$ cat src/rtl/c3s4_layer_ctrl.sv
// c3s4_layer_ctrl: C3/S4 conv + max-pool sequencer walking kernels, pooled outputs and 2x2 anchors.
// Optional C3S4_CALC_TIMEOUT_EN aborts the layer when the MAC result never arrives.
module c3s4_layer_ctrl #(
  parameter int NUM_KERNEL  = 16,
  parameter int POOL_OUT_N  = 25,
  parameter int ROM_LAT     = 1,
  parameter int ANCHOR_AW   = 10,
  parameter int TIMEOUT_CYC = 255
) (
  input  logic                 clk,
  input  logic                 rst,
  input  logic                 layer_en_i,
  input  logic                 calc_done_i,
  output logic                 layer_busy_o,
  output logic                 layer_done_o,
  output logic                 output_buf_en_o,
  output logic [7:0]           kernel_idx_o,
  output logic [ANCHOR_AW-1:0] anchor_addr_o,
  output logic                 row_fetch_en_o,
  output logic [2:0]           row_idx_o,
  output logic                 calc_start_o,
  output logic [1:0]           pool_slot_o,
  output logic                 pool_capture_o,
  output logic                 out_wr_en_o,
  output logic [31:0]          out_wr_addr_o,
  output logic                 error_o
);
  localparam int PW = POOL_OUT_N > 1 ? $clog2(POOL_OUT_N) : 1;
  localparam int LW = ROM_LAT > 1 ? $clog2(ROM_LAT) : 1;
  typedef enum logic [2:0] {IDLE, ANCHOR, FETCH, CALC, WAIT, POOL, WRITE, DONE} state_t;
  state_t state;
  logic [PW-1:0] p;
  logic [1:0] q;
  logic [LW-1:0] lat;
`ifdef C3S4_CALC_TIMEOUT_EN
  localparam int TW = $clog2(TIMEOUT_CYC + 1);
  logic [TW-1:0] tcnt;
`else
  assign error_o = 1'b0;
`endif
  assign output_buf_en_o = layer_busy_o;
  // Outputs are loaded on the transition into the state they belong to, so each is visible exactly while that state is current.
  always_ff @(posedge clk or posedge rst) begin
    if (rst) begin
      state          <= IDLE;
      p              <= '0;
      q              <= '0;
      lat            <= '0;
      layer_busy_o   <= 1'b0;
      layer_done_o   <= 1'b0;
      kernel_idx_o   <= '0;
      anchor_addr_o  <= '0;
      row_fetch_en_o <= 1'b0;
      row_idx_o      <= '0;
      calc_start_o   <= 1'b0;
      pool_slot_o    <= '0;
      pool_capture_o <= 1'b0;
      out_wr_en_o    <= 1'b0;
      out_wr_addr_o  <= '0;
`ifdef C3S4_CALC_TIMEOUT_EN
      tcnt           <= '0;
      error_o        <= 1'b0;
`endif
    end else begin
      row_fetch_en_o <= 1'b0;
      calc_start_o   <= 1'b0;
      pool_capture_o <= 1'b0;
      out_wr_en_o    <= 1'b0;
      layer_done_o   <= 1'b0;
`ifdef C3S4_CALC_TIMEOUT_EN
      error_o        <= 1'b0;
`endif
      case (state)
        IDLE: if (layer_en_i) begin
          state         <= ANCHOR;
          layer_busy_o  <= 1'b1;
          kernel_idx_o  <= '0;
          anchor_addr_o <= '0;
          p             <= '0;
          q             <= '0;
          lat           <= '0;
        end
        ANCHOR: if (lat == LW'(ROM_LAT - 1)) begin
          state          <= FETCH;
          row_fetch_en_o <= 1'b1;
          row_idx_o      <= '0;
        end else lat <= lat + 1'b1;
        FETCH: if (row_idx_o == 3'd4) begin
          state        <= CALC;
          calc_start_o <= 1'b1;
          row_idx_o    <= '0;
        end else begin
          row_fetch_en_o <= 1'b1;
          row_idx_o      <= row_idx_o + 3'd1;
        end
        CALC: begin
          state <= WAIT;
`ifdef C3S4_CALC_TIMEOUT_EN
          tcnt  <= '0;
`endif
        end
        WAIT: if (calc_done_i) begin
          state          <= POOL;
          pool_capture_o <= 1'b1;
          pool_slot_o    <= q;
        end
`ifdef C3S4_CALC_TIMEOUT_EN
        else if (tcnt == TW'(TIMEOUT_CYC - 1)) begin
          state         <= IDLE;
          error_o       <= 1'b1;
          layer_busy_o  <= 1'b0;
          kernel_idx_o  <= '0;
          anchor_addr_o <= '0;
          p             <= '0;
          q             <= '0;
        end else tcnt <= tcnt + 1'b1;
`endif
        POOL: begin
          lat <= '0;
          if (q == 2'd3) begin
            state         <= WRITE;
            q             <= '0;
            out_wr_en_o   <= 1'b1;
            out_wr_addr_o <= 32'(kernel_idx_o) * 32'(POOL_OUT_N) + 32'(p);
          end else begin
            state         <= ANCHOR;
            q             <= q + 2'd1;
            anchor_addr_o <= anchor_addr_o + ANCHOR_AW'(1);
          end
        end
        // Anchor p*4+3 plus one is the first anchor of p+1.
        WRITE: if (p != PW'(POOL_OUT_N - 1)) begin
          state         <= ANCHOR;
          p             <= p + 1'b1;
          anchor_addr_o <= anchor_addr_o + ANCHOR_AW'(1);
        end else if (kernel_idx_o != 8'(NUM_KERNEL - 1)) begin
          state         <= ANCHOR;
          p             <= '0;
          kernel_idx_o  <= kernel_idx_o + 8'd1;
          anchor_addr_o <= '0;
        end else begin
          state        <= DONE;
          layer_done_o <= 1'b1;
        end
        DONE: begin
          state        <= IDLE;
          layer_busy_o <= 1'b0;
        end
        default: state <= IDLE;
      endcase
    end
  end
endmodule

$ cat config.mk
export PLATFORM = asap7
export DESIGN_NAME = c3s4_layer_ctrl
export DESIGN_NICKNAME = d
export VERILOG_FILES = /design/src/rtl/c3s4_layer_ctrl.sv
export SDC_FILE = /design/constraint.sdc
export NUM_CORES = 1
export LEC_CHECK = 0
export BUFFER_PORTS_ARGS = -buffer_cell BUFx4_ASAP7_75t_R
export CAP_MARGIN = 20
export CORE_MARGIN = 1
export CORE_UTILIZATION = 58
export CORNER = BC
export CTS_CLUSTER_SIZE = 40
export DETAILED_ROUTE_END_ITERATION = 7
export PLACE_DENSITY = 0.91
export SLEW_MARGIN = 20
export SYNTH_ARGS = -nofsm -noshare
export SYNTH_HDL_FRONTEND = slang
export SYNTH_SLANG_ARGS = --single-unit
$ cat constraint.sdc
# times in ps, capacitances in fF
create_clock -name clk -period 510 [get_ports clk]
set_input_delay 51 -clock clk [delete_from_list [all_inputs] [get_ports clk]]
set_output_delay 51 -clock clk [all_outputs]
set_load 5 [all_outputs]
-- Word-level counts from Yosys, hierarchy flattened
Index checks and enable logic that the tools add are counted.
- $add $sub $neg: 7
- $mul: 1
- div/mod/pow operators: 0
- magnitude comparators: 0
- eq/ne operators: 19
- shift-type cells: 0
- mux-type cells: 44
- bitwise gates (word level): 0
- reduce and logical (&&, ||, !) cells: 17
- operators by type and width (operator ; count):
    $mux W10 ; 4
    $pmux W10 S3 ; 1
    $mux W3 ; 9
    $mux W8 ; 3
    $pmux W3 S8 ; 1
    $pmux W8 S2 ; 1
    $eq A3 B3 Y1 const B ; 5
    $mux W5 ; 3
    $add A13 B5 Y14 ; 1
    $mux W1 ; 14
    $ne A2 B2 Y1 const B ; 7
    $mul A8 B5 Y13 const B ; 1
    $reduce_and A2 Y1 ; 6
    $reduce_and A4 Y1 ; 3
    $add A10 B1 Y10 const B ; 1
    $pmux W5 S2 ; 1
    $add A8 B1 Y8 const B ; 1
    $ne A8 B4 Y1 const B ; 1
    $reduce_bool A2 Y1 ; 4
    $eq A3 B2 Y1 const B ; 2
    $pmux W3 S2 ; 1
    $reduce_bool A3 Y1 ; 2
    $add A5 B1 Y5 const B ; 1
    $ne A5 B5 Y1 const B ; 1
    12 further kinds ; 14
- register bits after elaboration: 72
- bits in latches: 0
- bits in writable memories: 0
- bits in read-only memories: 0
- input port bits: 4
- output and inout bits: 63
- memories kept: 0

-- Longest topological paths before layout
Gate-level depths: netlist of the first run.
- word-level depth: 4
- depth in mapped cells: 16
- depth with buffers taken out: 14

-- Worst setup path before layout of the first run
No wires, ideal clock.
- kind: register to register
- start: reg kernel_idx_o[0]
- end: reg out_wr_addr_o[11]
- setup time: 15.4 ps
- arrival time: 406.2 ps
- data required time: 494.6 ps
- slack: 88.5 ps
- stages on the path, launching flop included: 17
- path buffers: 2
- period minus slack after synthesis: 421.5 ps
- cells stage by stage: DFFASRHQNx1 -> BUFx3 -> INVx1 -> FAx1 -> OR3x1 -> BUFx2 -> AND2x2 -> FAx1 -> MAJx2 -> AOI21x1 -> OR2x2 -> FAx1 -> OA31x2 -> OA33x2 -> AO21x1 -> OA211x2 -> AOI211x1
- longest elaborated chain between the ends: 2
- ends and longest elaborated chain (item ; RTL line ; source):
    start, declared ; 17 ; output logic [7:0] kernel_idx_o,
    start signal, assigned ; 139 ; kernel_idx_o <= kernel_idx_o + 8'd1;
    $mul A8 B5 Y13 ; 124 ; out_wr_addr_o <= 32'(kernel_idx_o) * 32'(POOL_OUT_N) + 32'(p);
    $add A13 B5 Y14 ; 124 ;
    end signal, assigned ; 124 ;
    end, declared ; 25 ; output logic [31:0] out_wr_addr_o,
No other way between the ends.
A chain may end at the register's enable or synchronous reset.

-- Final worst setup path of the first run
- start: reg kernel_idx_o[3]
- end: reg out_wr_addr_o[11]
Same word-level chain as after synthesis.

==> metrics.yaml, run 1 <==
run_status:
  outcome: "completed"
sta:
  final-max-slew-violation-count: 0
  setup_tns_ps: 0
  max_freq_mhz: 2160
  timing.final.crit_share_pct: 90.9
  skew_ps: 4.62
  rsz0062_at_grt: "no"
  relSlewSlack_pct: 63.8
  hold_violations: 0
  setup_slack_ps: 46.4
  setup_viol: 0
  tightest_slew_ps: 116
  finalCriticalPeriod_ps: 464
route:
  dr.first_iter.drc_count: 113
  vias: 3911
  via_per_inst: 6.67
  post-route-drc-count: 0
  ant_nets: 0
  routed_wl_um: 981
  detail_route.wl_per_cell_um: 1.67
  drtPass1Iterations: 4
critical_path:
  end_kind: "register"
  r2r_slack_ps: 46
  max_stage_delay_ps: 74
  path_class: "register to register"
  cp_common_cell: "FAx1"
  path_buf_inv: 1
  cpMaxStageDelayCell: "DFFASRHQNx1"
  cp.required_ps: 542
  crit_fanout: 11
  crit_chain: "INVx1, FAx1, OR3x1, AND2x2, FAx1, MAJx2, AOI21x1, OR2x2, FAx1, OA31x2, OA33x2, AO21x1, OA211x2, AOI211x1"
  path_delay_family: "adder cells"
  cp_data_arrival_time_ps: 496
  worst_setup_path_start_kind: "register"
power:
  peakVddDrop_mv: 2.65
  pwr_density_cell_nw_per_um2: 7740
  p_leak_nw: 35.7
yosys:
  synth_flop_cell: "DFFASRHQNx1"
  yosysWarnings: 1
  netlist.top_cell.by_area: "DFFASRHQNx1"
  syn-instance-count: 433
  syn-cell-area_um2: 55.9
  yosysUniqueCellTypes: 40
  synth_seq_cells: 52
  yosys.area.top_type_share_pct: 35.3
  seq_area_frac_synth_pct: 35.3
  postSynth.asyncResetShare_pct: 100
  avgSynthCellArea_um2: 0.129
  ys_top_cells_by_area: "DFFASRHQNx1 (35%), XNOR2x2 (5.7%), BUFx2 (5.3%)"
job:
  maxCapViolations: 0
layout:
  diodes: 0
  drive_gt1_share_pct: 33.1
  area_delta_synth_final_pct: 13.1
  fin_nets: 522
  n_fill_cell: 502
min_path:
  hp-class: "primary input to register"
grt:
  grt_max_degree: 53
  grt_util_all_layers_pct: 8.76
  overflow: 0
  grt_pass1_vias: 3751
  grt_first_pass_wirelength_um: 1640
cts:
  numCtsBuffers: 5
  clockBufferDepth: 2
  htreeDepth: 2
  cts_hold_buf: 0
  clkSinkCount: 52
  cts-root-buf: "BUFx2"
  cts_resized: 0
  clock_latency_ps: 44
  clk_pin_slew_ps: 34
  cts_tree: "done"
  post-cts-setup-buffers: 0
placed_design:
  port_buffers: 46
  preCtsSetupSlack_ps: 54.7
  place_congestion: 0.555
  dp_hpwl_um: 752
floorplan:
  dieArea_um2: 140
  coreArea_um2: 95.0
  fp.dieH_um: 11.8
  die_w_um: 11.8
  io_pins: 67
  placementRows: 36
  start_util_pct: 58.8
-- cells in the mapped netlist (9+ instances only) --
master	number
NOR2x1	20
OR2x2	22
AND3x1	25
OA21x2	21
OR4x1	9
NAND2x1	22
OAI21x1	16
OA211x2	9
OR3x1	12
INVx1	51
AND2x2	16
AND4x1	11
AO21x1	30
BUFx2	41
XNOR2x2	20
DFFASRHQNx1	52
-- per-layer routing --
layer,part of all wire [%],vias to the layer above,GRT usage [%],routed length (µm)
M7,0,-,0,0
M5,2.9,0,1.87,28
M6,0,0,0,0
M4,9.6,42,2.56,94
M1,-,1485,-,-
M3,54,239,20.0,534
M2,33,2145,18.1,324
-- cells by family after synthesis --
kind of cell | share of synthesized area (%)
flip-flops | 35.3
buffers and inverters | 10.9
XOR/XNOR | 8.35
AND/OR/NAND/NOR | 24.0
other | 0.157
adder cells (fa/ha/maj) | 3.00
AO/OA/AOI/OAI | 18.3
-- worst register-to-register path, stage delays in order (launching register included) --
cell	delay (ps)
DFFASRHQNx1	74
INVx1	46
FAx1	70
OR3x1	32
AND2x2	21
FAx1	25
MAJx2	29
AOI21x1	11
OR2x2	19
FAx1	17
OA31x2	25
OA33x2	28
AO21x1	20
OA211x2	24
AOI211x1	10
-- power breakdown --
group | switching (mW) | total (mW) | internal, mW
clock network | 0.0520 | 0.0815 | 0.0295
logic | 0.123 | 0.230 | 0.107
registers | 0.0396 | 0.178 | 0.138
total | 0.215 | 0.489 | 0.274
-- registers in the layout (all words and copies together), names as in the netlist --
name            flops
pool_capture_o      1
calc_start_o        1
out_wr_addr_o      13
row_idx_o           3
out_wr_en_o         1
q                   2
p                   5
anchor_addr_o      10
pool_slot_o         2
kernel_idx_o        8
state               3
row_fetch_en_o      1
layer_done_o        1
layer_busy_o        1
-- per-stage QoR --
| step | cell area [µm²] | hold WS, ps | utilization (%) | total power [mW] | instances |
|---|---|---|---|---|---|
| floorplan | 58.9 | 36.9 | - | 0.380 | 503 |
| global placement | 62.4 | 38.0 | 65.7 | 0.406 | 578 |
| detailed placement | 62.4 | 39.7 | 65.7 | 0.410 | 578 |
| CTS | 63.2 | 26.9 | 66.5 | 0.490 | 586 |
| global route | 63.2 | 25.1 | 66.5 | 0.506 | 586 |
| finish | 63.2 | 27.6 | 66.5 | 0.489 | 586 |
-- worst paths after layout --
kind,depth (start not counted),startpoint,endpoint
setup / recovery,14,kernel_idx_o[3],out_wr_addr_o[11]
hold / removal,2,calc_done_i,pool_capture_o
setup reg to reg,14,kernel_idx_o[3],out_wr_addr_o[11]
hold reg to reg,1,layer_busy_o,layer_busy_o
max in group asynchronous,3,rst,out_wr_addr_o[12]
min in group asynchronous,3,rst,p[0]
-- cell usage in the layout (no fill, tap or decap), types with 2 or more instances in the layout --
cell | netlist | layout
OR2x2 | 22 | 22
XOR2x2 | 8 | 8
TIEHIx1 | 1 | 52
OR5x1 | 2 | 2
INVx4 | 1 | 2
XNOR2x2 | 20 | 20
DFFASRHQNx1 | 52 | 52
BUFx3 | 3 | 3
INVx2 | 4 | 4
NOR2x1 | 20 | 20
OA211x2 | 9 | 9
OR4x1 | 9 | 9
AND3x1 | 25 | 25
OR3x1 | 12 | 12
AO211x2 | 2 | 2
BUFx2 | 41 | 5
OAI21x1 | 16 | 16
FAx1 | 5 | 5
NAND2x1 | 22 | 22
AND5x1 | 3 | 3
TIELOx1 | 1 | 20
BUFx4 | 0 | 46
AOI21x1 | 7 | 7
AO21x1 | 30 | 30
AOI211x1 | 2 | 2
INVx1 | 51 | 51
MAJx2 | 5 | 5
AND4x1 | 11 | 11
AND2x2 | 16 | 16
OA21x2 | 21 | 21
-- layout make-up --
cell class	instances	area [µm²]	share of cell area [%]
Tie cell	72	3.15	4.98
Tap cell	72	2.10	3.32
Clock buffer	6	0.598	0.946
Sequential cell	52	19.7	31.2
Timing Repair Buffer	49	4.96	7.84
Inverter	56	2.55	4.04
Clock inverter	2	0.160	0.254
Multi-Input combinational cell	277	30.0	47.4
No activity file was read; power rests on OpenSTA's default activity.
==> inputs of run 2 (changes only) <==
RECOVER_POWER = 100   (was not set)
REMOVE_ABC_BUFFERS = 1   (was not set)
==> run 2 against run 1 <==
Net effect: die area is the same; fmax is 1.8% higher; largest cell class unchanged; count of clock-buffer cells in the layout increased by 1; critical endpoint unchanged; total power down 0.58%; via count decreased by 0.26%; register-to-register slack improved by 8 ps.
==> metrics.yaml, run 2 (synthesis results as in run 1) <==
critical_path:
  crit_chain: "INVx1, FAx1, OR3x1, AND2x2, FAx1, MAJx2, AOI21x1, OR2x2, FAx1, OA31x2, OA33x2, AO21x1, OA211x2, AOI211x1"
  reg2reg_depth: 14  # unchanged
  crit_fanout: 11  # unchanged
  path_class: "register to register"
  reg2reg_to: "out_wr_addr_o[11]"
  worst_setup_path_start_kind: "register"
  end_kind: "register"
  cp_common_cell: "FAx1"
  cp_data_arrival_time_ps: 487  # -9 ps
  max_stage_delay_ps: 73  # about the same
  r2r_slack_ps: 55  # +8 ps
  path_buf_inv: 1  # unchanged
  cp.required_ps: 541  # about the same
  r2r-start: "kernel_idx_o[3]"
  cpMaxStageDelayCell: "DFFASRHQNx1"
  path_delay_family: "adder cells"
placed_design:
  place_congestion: 0.536  # -3.5%
  dp_hpwl_um: 718  # -4.5%
  port_buffers: 46  # unchanged
  preCtsSetupSlack_ps: 57.6  # +2.93 ps
min_path:
  hp-class: "primary input to register"
  hold_start: "calc_done_i"
  hold_depth: 2  # unchanged
  holdPathEnd: "pool_capture_o"
floorplan:
  start_util_pct: 58.8  # unchanged
  dieArea_um2: 140  # unchanged
  fp.dieH_um: 11.8  # unchanged
  coreArea_um2: 95.0  # unchanged
  die_w_um: 11.8  # unchanged
  placementRows: 36  # unchanged
  io_pins: 67  # unchanged
sta:
  finalCriticalPeriod_ps: 455  # -8.11 ps
  rsz0062_at_grt: "no"
  whs_ps: 28.3  # +0.680 ps
  final-max-slew-violation-count: 0  # unchanged
  tightest_slew_ps: 171  # +55.4 ps
  hold_violations: 0  # unchanged
  setup_tns_ps: 0  # unchanged
  relSlewSlack_pct: 46.5  # -17 points
  timing.final.crit_share_pct: 89.3  # -1.6 points
  setup_slack_ps: 54.5  # +8.11 ps
  skew_ps: 4.45  # -0.161 ps
  max_freq_mhz: 2200  # +1.8%
  setup_viol: 0  # unchanged
route:
  dr.first_iter.drc_count: 58  # -49%
  detail_route.wl_per_cell_um: 1.62  # -3.4%
  post-route-drc-count: 0  # unchanged
  vias: 3901  # -0.26%
  dr_wl_m4_um: 108  # +15%
  wl_m2_um: 329  # +1.5%
  via_per_inst: 6.66  # -0.26%
  dr_wl_m3_um: 480  # -10%
  highest_layer: "M5"
  drtPass1Iterations: 3  # -1
  ant_nets: 0  # unchanged
  routed_wl_um: 948  # -3.4%
cts:
  clkSinkCount: 52  # unchanged
  cts_tree: "done"
  clock_latency_ps: 42  # about the same
  post-cts-setup-buffers: 0  # unchanged
  clockBufferDepth: 2  # unchanged
  cts-root-buf: "BUFx2"
  cts_resized: 0  # unchanged
  numCtsBuffers: 5  # unchanged
  htreeDepth: 2  # unchanged
  cts_hold_buf: 0  # unchanged
  clk_pin_slew_ps: 33  # -2 ps
layout:
  layout_commonest_cell: "INVx1"
  diodes: 0  # unchanged
  top_regs: "out_wr_addr_o (13), anchor_addr_o (10), kernel_idx_o (8)"
  n_fill_cell: 529  # +5.4%
  top_register: "out_wr_addr_o"
  fin_nets: 522  # unchanged
  area_delta_synth_final_pct: 12.9
  drive_gt1_share_pct: 31.9  # -1.2 points
  mostFrequentLayoutCells: "INVx1 (56), DFFASRHQNx1 (52), TIEHIx1 (52), BUFx4 (46), AO21x1 (30)"
  largest_reg_flops: 13  # unchanged
grt:
  grt_pass1_vias: 3703  # -1.3%
  grt_first_pass_wirelength_um: 1600  # -2.7%
  grt_util_all_layers_pct: 8.53  # -0.23 points
  overflow: 0  # unchanged
  grt_max_degree: 53  # unchanged
power:
  p_leak_nw: 35.5  # -0.61%
  peakVddDrop_mv: 2.49  # -6.2%
  pwr_density_cell_nw_per_um2: 7710  # -0.35%
run_status:
  outcome: "completed"
job:
  maxCapViolations: 0  # unchanged
run 2: cell types whose count changed in the layout (fill, tap and decap cells not counted), sizes merged:
cell  delta
BUF      +1
INV      -1
run 2: through the flow:
step	cells	total power [mW]	utilization, %	cell area [µm²]
after floorplan	457	0.363	-	55.4
after global placement	578	0.406	65.7	62.4
after detailed placement	578	0.411	65.7	62.4
after CTS	586	0.488	66.5	63.2
after global routing	586	0.503	66.4	63.1
final	586	0.486	66.4	63.1
run 2: layout make-up:
cell class              count  area [µm²]  share of cell area, %
tie cells                  72        3.15                   4.99
well taps                  72        2.10                   3.33
clock buffers               7       0.671                   1.06
multi-input cells         277        30.0                   47.5
inverters                  56        2.45                   3.88
clock inverters             1      0.0729                  0.116
flip-flops and latches     52        19.7                   31.3
repair buffers             49        4.94                   7.84
run 2: power by group:
group | internal (mW) | leakage [nW] | switching (mW) | total, mW
Clock | 0.0305 | 0.538 | 0.0489 | 0.0794
Sequential | 0.138 | 5.37 | 0.0389 | 0.177
Combinational | 0.106 | 29.5 | 0.124 | 0.230
Total | 0.275 | 35.5 | 0.212 | 0.486
run 2: per-layer routing:
layer | vias up | global-route usage (%)
M6 | 0 | 0
M3 | 269 | 17.7
M1 | 1485 | -
M4 | 34 | 2.65
M7 | - | 0
M2 | 2113 | 19.5
M5 | 0 | 1.90
run 2: how the worst max path moves through the flow:
stage	start	slack [ps]	cells past startpoint	to
floorplan	kernel_idx_o[3]	61	14	out_wr_addr_o[11]
global placement	kernel_idx_o[3]	66	14	out_wr_addr_o[11]
detailed placement	kernel_idx_o[3]	58	14	out_wr_addr_o[11]
CTS	kernel_idx_o[3]	55	14	out_wr_addr_o[11]
global route	kernel_idx_o[3]	35	14	out_wr_addr_o[11]
finish	kernel_idx_o[3]	55	14	out_wr_addr_o[11]
